## config.mk

```make
export PLATFORM = asap7
export DESIGN_NAME = keypad_digit_input
export DESIGN_NICKNAME = d
export VERILOG_FILES = /design/src/rtl/keypad_digit_input.sv
export SDC_FILE = /design/constraint.sdc
export NUM_CORES = 1
export LEC_CHECK = 0
export ABC_AREA = 1
export BUFFER_PORTS_ARGS = -buffer_cell BUFx2_ASAP7_75t_R
export CAP_MARGIN = 20
export CELL_PAD_IN_SITES_DETAIL_PLACEMENT = 0
export CELL_PAD_IN_SITES_GLOBAL_PLACEMENT = 1
export CORE_MARGIN = 1.2
export CORE_UTILIZATION = 35
export CORNER = BC
export DETAILED_ROUTE_END_ITERATION = 16
export PLACE_DENSITY_LB_ADDON = 0.1
export REMOVE_ABC_BUFFERS = 1
export SLEW_MARGIN = 20
export SYNTH_ARGS = -nofsm -noshare
export SYNTH_HDL_FRONTEND = slang
export SYNTH_SLANG_ARGS = --single-unit
```

## constraint.sdc

```tcl
# times in ps, capacitances in fF
create_clock -name clk -period 970 [get_ports clk]
set_input_delay 291 -clock clk [delete_from_list [all_inputs] [get_ports clk]]
set_output_delay 291 -clock clk [all_outputs]
set_load 1 [all_outputs]
```

## src/rtl/keypad_digit_input.sv

```systemverilog
// 4x4 matrix keypad scanner with 2-flop row synchroniser, sweep-level debounce and digit decode.
// Optional idle auto-blank of digitEn is enabled by defining KEYPAD_TIMEOUT_EN.
module keypad_digit_input #(
    parameter logic [15:0] SCAN_DIV       = 16'd50000,
    parameter logic [3:0]  DEBOUNCE_SCANS = 4'd4,
    parameter logic [15:0] TIMEOUT_SWEEPS = 16'd3000
) (
    input  logic       clk,
    input  logic       reset,
    input  logic [3:0] rows,
    output logic [3:0] cols,
    output logic [3:0] digit,
    output logic       digitEn,
    output logic       keyPulse
);
    localparam logic [1:0] ST_IDLE     = 2'd0;
    localparam logic [1:0] ST_DEBOUNCE = 2'd1;
    localparam logic [1:0] ST_HELD     = 2'd2;

    logic [3:0]  rowsMeta_q, rowsSync_q;
    logic [15:0] divCnt_q, divCnt_d;
    logic [1:0]  colIdx_q, colIdx_d;
    logic [15:0] snap_q, snapNow;
    logic [1:0]  state_q, state_d;
    logic [3:0]  cand_q, cand_d;
    logic [3:0]  cnt_q, cnt_d, cntInc;
    logic [3:0]  digit_q, digit_d;
    logic        digitEn_q, digitEn_d;
    logic        keyPulse_q, keyPulse_d;
    logic        tick, sweepDone, accept;
    logic [4:0]  ones;
    logic [3:0]  keyIdx;
    logic        isNone, isSingle;
    logic [5:0]  keyInfo;

    // Returns {isDigit, isStar, value} for key index {row, col}.
    function automatic logic [5:0] decode_key(input logic [3:0] k);
        case (k)
            4'd0:    decode_key = {2'b10, 4'd1};
            4'd1:    decode_key = {2'b10, 4'd2};
            4'd2:    decode_key = {2'b10, 4'd3};
            4'd4:    decode_key = {2'b10, 4'd4};
            4'd5:    decode_key = {2'b10, 4'd5};
            4'd6:    decode_key = {2'b10, 4'd6};
            4'd8:    decode_key = {2'b10, 4'd7};
            4'd9:    decode_key = {2'b10, 4'd8};
            4'd10:   decode_key = {2'b10, 4'd9};
            4'd12:   decode_key = {2'b01, 4'd0};
            4'd13:   decode_key = {2'b10, 4'd0};
            default: decode_key = {2'b00, 4'd0};
        endcase
    endfunction

    function automatic logic [3:0] sat_inc4(input logic [3:0] v);
        sat_inc4 = (v == 4'hF) ? v : v + 4'd1;
    endfunction

    assign tick      = (divCnt_q == SCAN_DIV - 16'd1);
    assign sweepDone = tick && (colIdx_q == 2'd3);
    assign cols      = ~(4'b0001 << colIdx_q);

    always_comb begin
        divCnt_d = tick ? 16'd0 : divCnt_q + 16'd1;
        colIdx_d = tick ? colIdx_q + 2'd1 : colIdx_q;
    end

    // Current column's sample merged in so a sweep is judged in the cycle it completes.
    always_comb begin
        snapNow = snap_q;
        snapNow[{2'd0, colIdx_q}] = ~rowsSync_q[0];
        snapNow[{2'd1, colIdx_q}] = ~rowsSync_q[1];
        snapNow[{2'd2, colIdx_q}] = ~rowsSync_q[2];
        snapNow[{2'd3, colIdx_q}] = ~rowsSync_q[3];
    end

    always_comb begin
        ones   = 5'd0;
        keyIdx = 4'd0;
        for (int i = 0; i < 16; i++) begin
            if (snapNow[i]) begin
                ones   = ones + 5'd1;
                keyIdx = 4'(i);
            end
        end
    end

    assign isNone   = (ones == 5'd0);
    assign isSingle = (ones == 5'd1);
    assign keyInfo  = decode_key(keyIdx);
    assign cntInc   = sat_inc4(cnt_q);

    always_comb begin
        state_d = state_q;
        cand_d  = cand_q;
        cnt_d   = cnt_q;
        accept  = 1'b0;
        if (sweepDone) begin
            case (state_q)
                ST_IDLE: begin
                    if (isSingle) begin
                        cand_d = keyIdx;
                        if (DEBOUNCE_SCANS <= 4'd1) begin
                            accept  = 1'b1;
                            state_d = ST_HELD;
                            cnt_d   = 4'd0;
                        end else begin
                            state_d = ST_DEBOUNCE;
                            cnt_d   = 4'd1;
                        end
                    end
                end
                ST_DEBOUNCE: begin
                    if (isSingle && keyIdx == cand_q) begin
                        if (cntInc >= DEBOUNCE_SCANS) begin
                            accept  = 1'b1;
                            state_d = ST_HELD;
                            cnt_d   = 4'd0;
                        end else begin
                            cnt_d = cntInc;
                        end
                    end else begin
                        state_d = ST_IDLE;
                        cnt_d   = 4'd0;
                    end
                end
                ST_HELD: begin
                    // Any activity re-arms the release count; only a clean run of empty sweeps releases.
                    if (isNone) begin
                        if (cntInc >= DEBOUNCE_SCANS) begin
                            state_d = ST_IDLE;
                            cnt_d   = 4'd0;
                        end else begin
                            cnt_d = cntInc;
                        end
                    end else begin
                        cnt_d = 4'd0;
                    end
                end
                default: begin
                    state_d = ST_IDLE;
                    cnt_d   = 4'd0;
                end
            endcase
        end
    end

`ifdef KEYPAD_TIMEOUT_EN
    logic [15:0] idleCnt_q, idleCnt_d;
`else
    logic unused_timeout;
    assign unused_timeout = ^TIMEOUT_SWEEPS;
`endif

    always_comb begin
        digit_d    = digit_q;
        digitEn_d  = digitEn_q;
        keyPulse_d = 1'b0;
`ifdef KEYPAD_TIMEOUT_EN
        idleCnt_d  = idleCnt_q;
`endif
        if (accept) begin
            if (keyInfo[5]) begin
                digit_d    = keyInfo[3:0];
                digitEn_d  = 1'b1;
                keyPulse_d = 1'b1;
            end else if (keyInfo[4]) begin
                digit_d    = 4'd0;
                digitEn_d  = 1'b0;
                keyPulse_d = 1'b1;
            end
`ifdef KEYPAD_TIMEOUT_EN
            idleCnt_d = 16'd0;
        end else if (sweepDone) begin
            idleCnt_d = (idleCnt_q == 16'hFFFF) ? idleCnt_q : idleCnt_q + 16'd1;
            if (idleCnt_d >= TIMEOUT_SWEEPS && digitEn_q) begin
                digitEn_d = 1'b0;
            end
`endif
        end
    end

    always_ff @(posedge clk) begin
        if (reset) begin
            rowsMeta_q <= 4'hF;
            rowsSync_q <= 4'hF;
            divCnt_q   <= 16'd0;
            colIdx_q   <= 2'd0;
            snap_q     <= 16'd0;
            state_q    <= ST_IDLE;
            cand_q     <= 4'd0;
            cnt_q      <= 4'd0;
            digit_q    <= 4'd0;
            digitEn_q  <= 1'b0;
            keyPulse_q <= 1'b0;
`ifdef KEYPAD_TIMEOUT_EN
            idleCnt_q  <= 16'd0;
`endif
        end else begin
            rowsMeta_q <= rows;
            rowsSync_q <= rowsMeta_q;
            divCnt_q   <= divCnt_d;
            colIdx_q   <= colIdx_d;
            if (tick) begin
                snap_q <= snapNow;
            end
            state_q    <= state_d;
            cand_q     <= cand_d;
            cnt_q      <= cnt_d;
            digit_q    <= digit_d;
            digitEn_q  <= digitEn_d;
            keyPulse_q <= keyPulse_d;
`ifdef KEYPAD_TIMEOUT_EN
            idleCnt_q  <= idleCnt_d;
`endif
        end
    end

    assign digit    = digit_q;
    assign digitEn  = digitEn_q;
    assign keyPulse = keyPulse_q;
endmodule

```

==> summary.md, run 1 <==
## Pwr
- **VDD IR max** 0.860 mV
- **Sw Ratio** 27.0%
- **proportion of power drawn by flip-flops and latches** 56.1%
- **internal power component** 0.114 mW
- **power density of the placed cells** 2460 nW/um^2
- **Static Leak** 42.7 nW
- **combinational cell fraction of total power** 10.4%
- **Clock power frac** 33.6%
- **Sw Pwr** 0.0424 mW

## Finish
- **Antenna diodes** 0
- **Area Overhead vs Synth** 5.21%
- **Final nets** 544
- **number of fill cells in the layout** 880
- **final cell count without fillers** 627
- **fraction of final layout cells with drive strength greater than 1** 20.0%

## STA
- **total negative setup slack** 0 ps
- **share of the clock period used by the worst path** 87.3%
- **time the final worst path needs with I/O delays and setup** 847 ps
- **final hold viol count** 0
- **achievable clock frequency** 1180 MHz
- **number of setup violations in the final report** 0
- **Layout Skew** 3.36 ps
- **final max-slew violation count** 0
- **worst-margin pin slew** 164 ps
- **setup repair after global routing missed its margin** no
- **Relative slew margins** 48.7%

## Floorplanning
- **number of primary I/O pins** 16
- **Site Rows** 48
- **placeable core region** 170 um^2
- **Starting Density** 35.7%
- **overall die area** 242 um^2
- **vertical die dimension** 15.6 um
- **x dimension of the die** 15.6 um

## Routing
- **routed via count** 3970
- **Antenna Nets Post-Route** 0
- **Via density** 6.33
- **number of remaining DRC errors** 0
- **routed wirelength normalized by instance count** 1.73 um
- **number of design-rule violations left by the first detailed-router iteration** 94
- **final WL** 1090 um
- **1st-pass router iterations** 2

## Worst setup path
- **CP Max Fanout** 10
- **slowest cell on the critical path** FAx1_ASAP7_75t_R
- **Worst Path Arrival** 881 ps
- **Worst R2R Path Depth** 26
- **crit end category** register
- **CP startpoint kind** register
- **startpoint-to-endpoint class of the critical path** reg -> reg
- **worst setup slack for register-to-register paths** 123 ps
- **worst r2r src** colIdx_q[0]
- **terminus of the critical flop-to-flop path** digit[3]
- **data required time at the worst endpoint** 1003 ps
- **delay of the slowest cell on the worst path** 85 ps

## Global route
- **first-pass GRT wire length** 1850 um
- **aggregate global-route resource usage** 5.70%
- **largest net degree at the start of global routing** 23
- **via count of the first global-routing pass** 3875
- **GRT overflow** 0

## Clocking
- **Root Buffer Master** BUFx4_ASAP7_75t_R
- **post-CTS clock slew at the launch and capture registers of the worst setup and hold paths** 24 ps
- **Num CTS Buffers** 5
- **clock sink count** 56
- **quantity of hold-fixing buffers added after cts** 0
- **number of post-CTS setup repair buffers** 0
- **cts repair resizes** 0
- **CTS H-tree depth** 2
- **clock tree from TritonCTS** done
- **insertion delay to the later sink of the worst-skew pair** 46 ps
- **maximum number of buffers from clock root to sink** 2

## Yosys
- **proportion of netlist area held by the largest area contributor** 26.9%
- **number of distinct library cell variants in the gate-level netlist after synthesis** 34
- **number of register bits inferred by synthesis** 56
- **synthesized area per cell** 0.115 um^2
- **Seq/Total Area, Yosys** 26.9%
- **Warnings, synthesis** 1
- **fraction of synthesis flops using an asynchronous set or reset pin** 0%
- **most numerous cell types in the synthesized netlist** 95 x INVx1_ASAP7_75t_R, 57 x AOI21x1_ASAP7_75t_R, 56 x DFFHQNx1_ASAP7_75t_R
- **most used flip-flop cell after synthesis** DFFHQNx1_ASAP7_75t_R
- **cell count after synthesis** 526
- **synthesized area** 60.7 um^2
- **dominant cell type by area after synthesis** DFFHQNx1_ASAP7_75t_R
- **most numerous cell in the Yosys netlist** INVx1_ASAP7_75t_R
- **top post-synthesis cells by area** DFFHQNx1_ASAP7_75t_R 27%, AOI21x1_ASAP7_75t_R 11%, OAI21x1_ASAP7_75t_R 9.2%

## Status
- **run status** complete, no violations

## Placed design
- **number of buffers inserted by port buffering** 15
- **routability-driven placement congestion ratio** 0.537
- **cell count after placement** 619
- **DPL Wire Length** 891 um

## Hold path
- **worst hold path type** reg -> reg
- **number of cells traversed by the worst hold path** 1
- **launch instance of the worst min-delay path** rowsMeta_q[0]
- **endpoint of the worst hold-timing path** rowsSync_q[0]

## Run
- **Maximum Capacitance Violations** 0

## registers in the layout (all words and copies together) (netlist names), 2 cells and up
name        flops
cand_q          4
cnt_q           2
colIdx_q        2
digit           4
divCnt_q       16
rowsMeta_q      4
rowsSync_q      4
snap_q         16
state_q         2
## cell type report
class	instances	area (um^2)	share of cell area, %
clock inverters	2	0.219	0.342
flip-flops and latches	56	16.3	25.6
inverters	100	4.59	7.19
multi-input cells	352	38.1	59.6
well taps	96	2.80	4.38
repair buffers	15	1.09	1.71
clock buffers	6	0.744	1.16
## per-layer routing
metal | GRT usage [%] | vias to the layer above | wire, um
M3 | 11.8 | 75 | 547
M7 | 0 | - | 0
M6 | 0 | 0 | 0
M2 | 13.5 | 2201 | 489
M1 | - | 1680 | -
M4 | 1.30 | 14 | 37
M5 | 0.772 | 0 | 12
## worst max-delay path by stage
stage / depth (start not counted) / slack, ps / to / from
2_1_floorplan: 26 / 177 / digit[2] / colIdx_q[1]
3_3_place_gp: 26 / 140 / digit[3] / colIdx_q[1]
3_5_place_dp: 26 / 123 / digit[3] / colIdx_q[1]
4_1_cts: 26 / 117 / digit[3] / colIdx_q[0]
5_1_grt: 26 / 77 / digit[3] / colIdx_q[0]
6_report: 26 / 123 / digit[3] / colIdx_q[0]
## stage by stage
step           util, %  power (mW)  instance area [um^2]  worst slack (ps)  hold WS (ps)
3_3_place_gp      37.0       0.108                  62.9               140          30.7
3_5_place_dp      37.0       0.108                  62.9               123          30.8
2_1_floorplan        -       0.105                  59.0               177          30.4
5_1_grt           37.6       0.162                  63.9              77.2          32.4
6_report          37.6       0.157                  63.9               123          31.3
4_1_cts           37.6       0.159                  63.9               117          31.7
## power groups by stage
stage	Combinational [mW]	Sequential (mW)	Clock, mW
final	0.0162	0.0880	0.0527
after global routing	0.0172	0.0881	0.0565
after CTS	0.0164	0.0880	0.0545
after detailed placement	0.0164	0.0916	0
after global placement	0.0164	0.0916	0
after floorplan	0.0139	0.0914	0
## placed cells by master, fill, tap and decap left out, drive strengths merged
| master | n |
|---|---|
| INV | 102 |
| AOI21 | 57 |
| DFFHQN | 56 |
| OAI21 | 48 |
| NAND2 | 47 |
| NOR2 | 40 |
| AO21 | 39 |
| OA21 | 30 |
| AND2 | 23 |
| BUF | 21 |
| AND3 | 19 |
| NAND3 | 12 |
| XOR2 | 8 |
| FA | 8 |
| OR4 | 5 |
| OR2 | 4 |
| XNOR2 | 3 |
| NOR3 | 2 |
| AOI211 | 2 |
| MAJ | 1 |
| OR5 | 1 |
| AND4 | 1 |
| OR3 | 1 |
| AO22 | 1 |
## cell families after synthesis
| group | share of synthesized area (%) |
|---|---|
| compound gates | 31.7 |
| simple gates | 25.3 |
| buf+inv | 10.4 |
| flops | 26.9 |
| xor+xnor | 2.91 |
| fa+ha+maj | 2.91 |
## critical path: cells and delay by family (launching register included)
kind	cells	cell delay [ps]
AND/OR/NAND/NOR	9	150
AO/OA/AOI/OAI	2	35
adder cells (fa/ha/maj)	6	416
XOR/XNOR	1	22
flip-flops	1	75
buffers and inverters	8	126
No activity file was read; power rests on OpenSTA's default activity.
==> inputs of run 2 (changes only) <==
Settings changed: CORE_ASPECT_RATIO set to 0.5, CORE_MARGIN 1.2 to unset.
==> run 2 against run 1 <==
Critical path depth unchanged. Highest routed layer unchanged. Worst setup slack worse by 4.0 ps. Critical path type unchanged. Clock power up 18%.
==> summary.md, run 2 (same netlist as run 1, synthesis figures left out) <==
## Routing
- **Antenna Nets Post-Route** 0, unchanged
- **routed wirelength normalized by instance count** 1.85 um, +6.9%
- **1st-pass router iterations** 2, unchanged
- **final WL** 1110 um, +2.1%
- **routed via count** 3995, +0.63%
- **Via density** 6.67, +5.3%
- **number of design-rule violations left by the first detailed-router iteration** 29, -69%
- **highest metal layer with signal wires** M5
- **detailed-routed wire length on M3** 488 um, -11%
- **detailed-routed wire length on M4** 39 um, +5.4%
- **number of remaining DRC errors** 0, unchanged
- **total routed wire length on the M2 layer** 563 um, +15%

## Clocking
- **Root Buffer Master** BUFx4_ASAP7_75t_R
- **CTS H-tree depth** 2, unchanged
- **clock sink count** 56, unchanged
- **quantity of hold-fixing buffers added after cts** 0, unchanged
- **cts repair resizes** 0, unchanged
- **clock tree from TritonCTS** done
- **Num CTS Buffers** 5, unchanged
- **maximum number of buffers from clock root to sink** 2, unchanged
- **post-CTS clock slew at the launch and capture registers of the worst setup and hold paths** 28 ps, +3 ps
- **number of post-CTS setup repair buffers** 0, unchanged
- **insertion delay to the later sink of the worst-skew pair** 48 ps, +2 ps

## Worst setup path
- **CP Max Fanout** 9, -1
- **Worst Path Arrival** 885 ps, +5 ps
- **data required time at the worst endpoint** 1004 ps, about the same
- **CP startpoint kind** register
- **startpoint-to-endpoint class of the critical path** reg -> reg
- **crit end category** register

## Global route
- **first-pass GRT wire length** 1820 um, -1.3%
- **aggregate global-route resource usage** 6.06%, +0.36 points
- **via count of the first global-routing pass** 3731, -3.7%
- **GRT overflow** 0, unchanged
- **largest net degree at the start of global routing** 23, unchanged

## Pwr
- **internal power component** 0.122 mW, +6.2%
- **Sw Ratio** 26.9%, -0.087 points
- **Static Leak** 42.9 nW, +0.58%
- **VDD IR max** 0.830 mV, -3.5%
- **Sw Pwr** 0.0449 mW, +5.7%
- **power density of the placed cells** 2620 nW/um^2, +6.7%
- **Clock power frac** 37.3%, +3.7 points
- **combinational cell fraction of total power** 9.8%, -0.6 points
- **proportion of power drawn by flip-flops and latches** 52.9%, -3.2 points

## Hold path
- **worst hold path type** reg -> reg

## STA
- **total negative setup slack** 0 ps, unchanged
- **final hold viol count** 0, unchanged
- **number of setup violations in the final report** 0, unchanged
- **worst-margin pin slew** 156 ps, -7.84 ps
- **final max-slew violation count** 0, unchanged
- **share of the clock period used by the worst path** 87.7%, +0.42 points
- **achievable clock frequency** 1170 MHz, -0.47%
- **setup repair after global routing missed its margin** no
- **Relative slew margins** 51.1%, +2.5 points
- **time the final worst path needs with I/O delays and setup** 851 ps, +4.04 ps
- **Layout Skew** 4.84 ps, +1.48 ps

## Floorplanning
- **x dimension of the die** 20.6 um, +32%
- **vertical die dimension** 11.3 um, -27%
- **overall die area** 233 um^2, -3.8%
- **number of primary I/O pins** 16, unchanged
- **placeable core region** 171 um^2, +0.27%
- **Starting Density** 35.6%, -0.098 points
- **Site Rows** 34, -29%

## Finish
- **Final nets** 544, unchanged
- **fraction of final layout cells with drive strength greater than 1** 20.0%, unchanged
- **largest registers in the final layout** divCnt_q (16), snap_q (16)
- **number of fill cells in the layout** 877, -0.34%
- **leading cell types in the layout, fill and taps excluded** 95 x INVx1_ASAP7_75t_R, 57 x AOI21x1_ASAP7_75t_R, 56 x DFFHQNx1_ASAP7_75t_R
- **Area Overhead vs Synth** 4.59%
- **most frequent standard cell in the layout excluding fill and tap cells** INVx1_ASAP7_75t_R
- **Antenna diodes** 0, unchanged
- **final cell count without fillers** 599, -4.5%

## Run
- **Maximum Capacitance Violations** 0, unchanged

## Placed design
- **routability-driven placement congestion ratio** 0.563, +5.0%
- **cell count after placement** 591, -4.5%
- **DPL Wire Length** 890 um, about the same
- **number of buffers inserted by port buffering** 15, unchanged

## Status
- **run status** complete, no violations

==> run 2: critical path, cell delays in order (launching register included) <==
cell and delay [ps]:
DFFHQNx1_ASAP7_75t_R 83, INVx8_ASAP7_75t_R 21, OAI21x1_ASAP7_75t_R 10, NAND2x1_ASAP7_75t_R 24, NAND2x2_ASAP7_75t_R 18, NAND2x1_ASAP7_75t_R 15, XOR2x2_ASAP7_75t_R 22, FAx1_ASAP7_75t_R 67
FAx1_ASAP7_75t_R 83, INVx1_ASAP7_75t_R 18, FAx1_ASAP7_75t_R 64, INVx1_ASAP7_75t_R 18, FAx1_ASAP7_75t_R 62, INVx1_ASAP7_75t_R 17, FAx1_ASAP7_75t_R 68, FAx1_ASAP7_75t_R 70
NOR2x1_ASAP7_75t_R 23, INVx1_ASAP7_75t_R 14, AND2x2_ASAP7_75t_R 16, INVx1_ASAP7_75t_R 6, NOR2x1_ASAP7_75t_R 12, INVx1_ASAP7_75t_R 9, AOI21x1_ASAP7_75t_R 26, NAND3x2_ASAP7_75t_R 24
INVx3_ASAP7_75t_R 16, NAND3x1_ASAP7_75t_R 9, AOI21x1_ASAP7_75t_R 9
==> run 2: final cells by class <==
cell class	instances	area (um^2)	area share, %
Tap cell	68	1.98	3.12
Sequential cell	56	16.3	25.7
Inverter	100	4.59	7.23
Multi-Input combinational cell	352	38.1	60.0
Clock buffer	6	0.948	1.49
Timing Repair Buffer	15	1.09	1.72
Clock inverter	2	0.452	0.712
==> run 2: worst paths after layout <==
path	slack [ps]	to	startpoint	cells past startpoint
setup reg to reg	119	digit[3]	colIdx_q[1]	26
hold / removal	28	rowsSync_q[1]	rowsMeta_q[1]	1
setup / recovery	119	digit[3]	colIdx_q[1]	26
hold reg to reg	28	rowsSync_q[1]	rowsMeta_q[1]	1
==> run 2: per-layer routing <==
layer | up-vias | global-route usage (%)
M1 | 1680 | -
M2 | 2201 | 16.1
M3 | 94 | 11.4
M4 | 20 | 0.959
M5 | 0 | 0.991
M6 | 0 | 0
M7 | - | 0
==> run 2: power by group through the flow <==
stage | registers, mW | logic, mW | clock network (mW)
after floorplan | 0.0914 | 0.0139 | 0
after global placement | 0.0916 | 0.0166 | 0
after detailed placement | 0.0915 | 0.0165 | 0
after CTS | 0.0880 | 0.0166 | 0.0633
after global routing | 0.0881 | 0.0173 | 0.0652
final | 0.0880 | 0.0164 | 0.0620
==> run 2: stage by stage <==
stage / power [mW] / cell area [um^2] / worst slack, ps / hold slack, ps / utilization [%]
detailed placement: 0.108 / 62.1 / 124 / 30.6 / 36.4
global route: 0.171 / 63.5 / 77.7 / 30.2 / 37.2
finish: 0.166 / 63.5 / 119 / 28.1 / 37.2
floorplan: 0.105 / 59.0 / 177 / 30.4 / -
global placement: 0.108 / 62.1 / 132 / 30.4 / 36.4
CTS: 0.168 / 63.5 / 117 / 29.5 / 37.2
==> inputs of run 3 (changes only) <==
Settings changed: CORE_UTILIZATION 35 to 45, PLACE_DENSITY set to 0.79, PLACE_DENSITY_LB_ADDON 0.1 to unset.
==> run 3 against run 2 <==
Critical path depth did not move. Sequential power barely moved. Critical endpoint is now digitEn. Die area fell by 19%. Wire length fell by 9.8%. Count of clock-buffer cells in the layout did not move. Sequential share of layout area rose by 0.35 points. Register-to-register slack improved by 4 ps. Flip-flop and latch count did not move. Cell area fell by 1.4%. Non-clock buffer count did not move.
==> summary.md, run 3 (same netlist as run 1, synthesis figures left out) <==
## Placed design
- **routability-driven placement congestion ratio** 0.557, -1.0%
- **number of buffers inserted by port buffering** 15, unchanged
- **DP Worst Slack** 128 ps, +4.00 ps
- **DPL Wire Length** 805 um, -9.6%

## Routing
- **1st-pass router iterations** 4, +2
- **number of design-rule violations left by the first detailed-router iteration** 64, +120%
- **total routed wire length on the M2 layer** 468 um, -17%
- **Via density** 6.69, +0.29%
- **final WL** 1000 um, -9.8%
- **detailed-routed wire length on M4** 47 um, +21%
- **routed via count** 3953, -1.1%
- **routed wirelength normalized by instance count** 1.69 um, -8.6%
- **number of remaining DRC errors** 0, unchanged
- **detailed-routed wire length on M3** 470 um, -3.7%
- **Antenna Nets Post-Route** 0, unchanged

## STA
- **time the final worst path needs with I/O delays and setup** 847 ps, -4.38 ps
- **worst-margin pin slew** 156 ps, -0.572 ps
- **Relative slew margins** 51.3%, +0.18 points
- **total negative setup slack** 0 ps, unchanged
- **setup repair after global routing missed its margin** no
- **final hold viol count** 0, unchanged
- **share of the clock period used by the worst path** 87.3%, -0.45 points
- **achievable clock frequency** 1180 MHz, +0.52%
- **number of setup violations in the final report** 0, unchanged
- **setup slack after layout** 123 ps, +4.38 ps
- **final max-slew violation count** 0, unchanged
- **Layout Skew** 3.21 ps, -1.63 ps

## Worst setup path
- **start point of the critical path** colIdx_q[1]
- **crit end category** register
- **CP Max Fanout** 9, unchanged
- **slowest cell on the critical path** FAx1_ASAP7_75t_R
- **delay of the slowest cell on the worst path** 84 ps, about the same
- **CP bufs+invs** 8, unchanged
- **CP startpoint kind** register
- **worst r2r src** colIdx_q[1]
- **data required time at the worst endpoint** 1004 ps, about the same
- **cell class contributing the biggest share of worst-path delay** adder cells
- **Worst Path Arrival** 881 ps, -4 ps
- **startpoint-to-endpoint class of the critical path** reg -> reg

## Clocking
- **clock sink count** 56, unchanged
- **number of post-CTS setup repair buffers** 0, unchanged
- **Num CTS Buffers** 5, unchanged
- **CTS H-tree depth** 2, unchanged
- **post-CTS clock slew at the launch and capture registers of the worst setup and hold paths** 24 ps, -4 ps
- **cts repair resizes** 0, unchanged
- **quantity of hold-fixing buffers added after cts** 0, unchanged
- **maximum number of buffers from clock root to sink** 2, unchanged
- **Root Buffer Master** BUFx4_ASAP7_75t_R
- **clock tree from TritonCTS** done
- **insertion delay to the later sink of the worst-skew pair** 45 ps, -3 ps

## Finish
- **area of the multi-input gates** 38.1 um^2, unchanged
- **sequential cell area in the final layout** 16.3 um^2, unchanged
- **largest registers in the final layout** divCnt_q (16), snap_q (16)
- **leading cell types in the layout, fill and taps excluded** 95 x INVx1_ASAP7_75t_R, 57 x AOI21x1_ASAP7_75t_R, 56 x DFFHQNx1_ASAP7_75t_R
- **most frequent standard cell in the layout excluding fill and tap cells** INVx1_ASAP7_75t_R
- **Antenna diodes** 0, unchanged
- **fraction of final layout cells with drive strength greater than 1** 20.0%, unchanged
- **Final nets** 544, unchanged
- **number of fill cells in the layout** 743, -15%
- **Area Overhead vs Synth** 3.17%

## Floorplanning
- **x dimension of the die** 18.4 um, -11%
- **Site Rows** 30, -12%
- **Starting Density** 45.8%, +10 points
- **number of primary I/O pins** 16, unchanged
- **vertical die dimension** 10.2 um, -9.7%
- **overall die area** 188 um^2, -19%
- **placeable core region** 133 um^2, -22%

## Status
- **run status** complete, no violations

## Hold path
- **launch instance of the worst min-delay path** rowsMeta_q[1]
- **worst hold path type** reg -> reg

## Run
- **Maximum Capacitance Violations** 0, unchanged

## Global route
- **first-pass GRT wire length** 1730 um, -5.2%
- **aggregate global-route resource usage** 6.94%, +0.88 points
- **GRT overflow** 0, unchanged
- **via count of the first global-routing pass** 3853, +3.3%
- **largest net degree at the start of global routing** 23, unchanged

## Pwr
- **power density of the placed cells** 2390 nW/um^2, -8.9%
- **VDD IR max** 0.736 mV, -11%
- **Static Leak** 42.4 nW, -1.1%

run 3: path summary, 6_finish.rpt:
path                    to  slack [ps]  depth (start not counted)
max reg2reg        digitEn         123                         26
min reg2reg  rowsSync_q[1]          31                          1
min          rowsSync_q[1]          31                          1
max                digitEn         123                         26
run 3: worst reg2reg max path: stages (launching register included):
cell and delay (ps):
DFFHQNx1_ASAP7_75t_R 82, INVx8_ASAP7_75t_R 22, OAI21x1_ASAP7_75t_R 11, NAND2x1_ASAP7_75t_R 24, NAND2x2_ASAP7_75t_R 19, NAND2x1_ASAP7_75t_R 15, XOR2x2_ASAP7_75t_R 23, FAx1_ASAP7_75t_R 67
FAx1_ASAP7_75t_R 84, INVx1_ASAP7_75t_R 19, FAx1_ASAP7_75t_R 65, INVx1_ASAP7_75t_R 18, FAx1_ASAP7_75t_R 63, INVx1_ASAP7_75t_R 18, FAx1_ASAP7_75t_R 69, FAx1_ASAP7_75t_R 70
NOR2x1_ASAP7_75t_R 23, INVx1_ASAP7_75t_R 15, AND2x2_ASAP7_75t_R 16, INVx1_ASAP7_75t_R 6, NOR2x1_ASAP7_75t_R 12, INVx1_ASAP7_75t_R 9, AOI21x1_ASAP7_75t_R 26, NAND3x2_ASAP7_75t_R 25
INVx3_ASAP7_75t_R 19, NAND2x1_ASAP7_75t_R 9, AOI21x1_ASAP7_75t_R 9
run 3: area by class of cell:
type,instances,share of cell area [%]
Multi-Input combinational cell,352,60.8
Tap cell,60,2.79
Sequential cell,56,26.1
Clock buffer,6,0.931
Clock inverter,2,0.303
Timing Repair Buffer,15,1.75
Inverter,100,7.33
run 3: per-stage QoR:
| stage | std cells | power [mW] | util [%] | hold WS, ps | cell area (um^2) |
|---|---|---|---|---|---|
| global placement | 583 | 0.108 | 46.7 | 30.4 | 61.9 |
| finish | 591 | 0.150 | 47.3 | 31.5 | 62.6 |
| global route | 591 | 0.153 | 47.3 | 32.4 | 62.6 |
| detailed placement | 583 | 0.108 | 46.7 | 30.6 | 61.9 |
| floorplan | 508 | 0.105 | - | 30.4 | 59.0 |
| CTS | 591 | 0.151 | 47.3 | 31.3 | 62.6 |
run 3: metal layers:
metal	vias up	track usage [%]	share of wire, %
M7	-	0	0
M6	0	0	0
M5	0	1.07	1.5
M4	17	1.25	4.7
M3	83	13.6	47
M2	2173	17.6	47
M1	1680	-	-
run 3: report_power, final:
part	switching (mW)	internal, mW
Sequential	0.000853	0.0871
Combinational	0.0103	0.00588
Clock	0.0299	0.0155
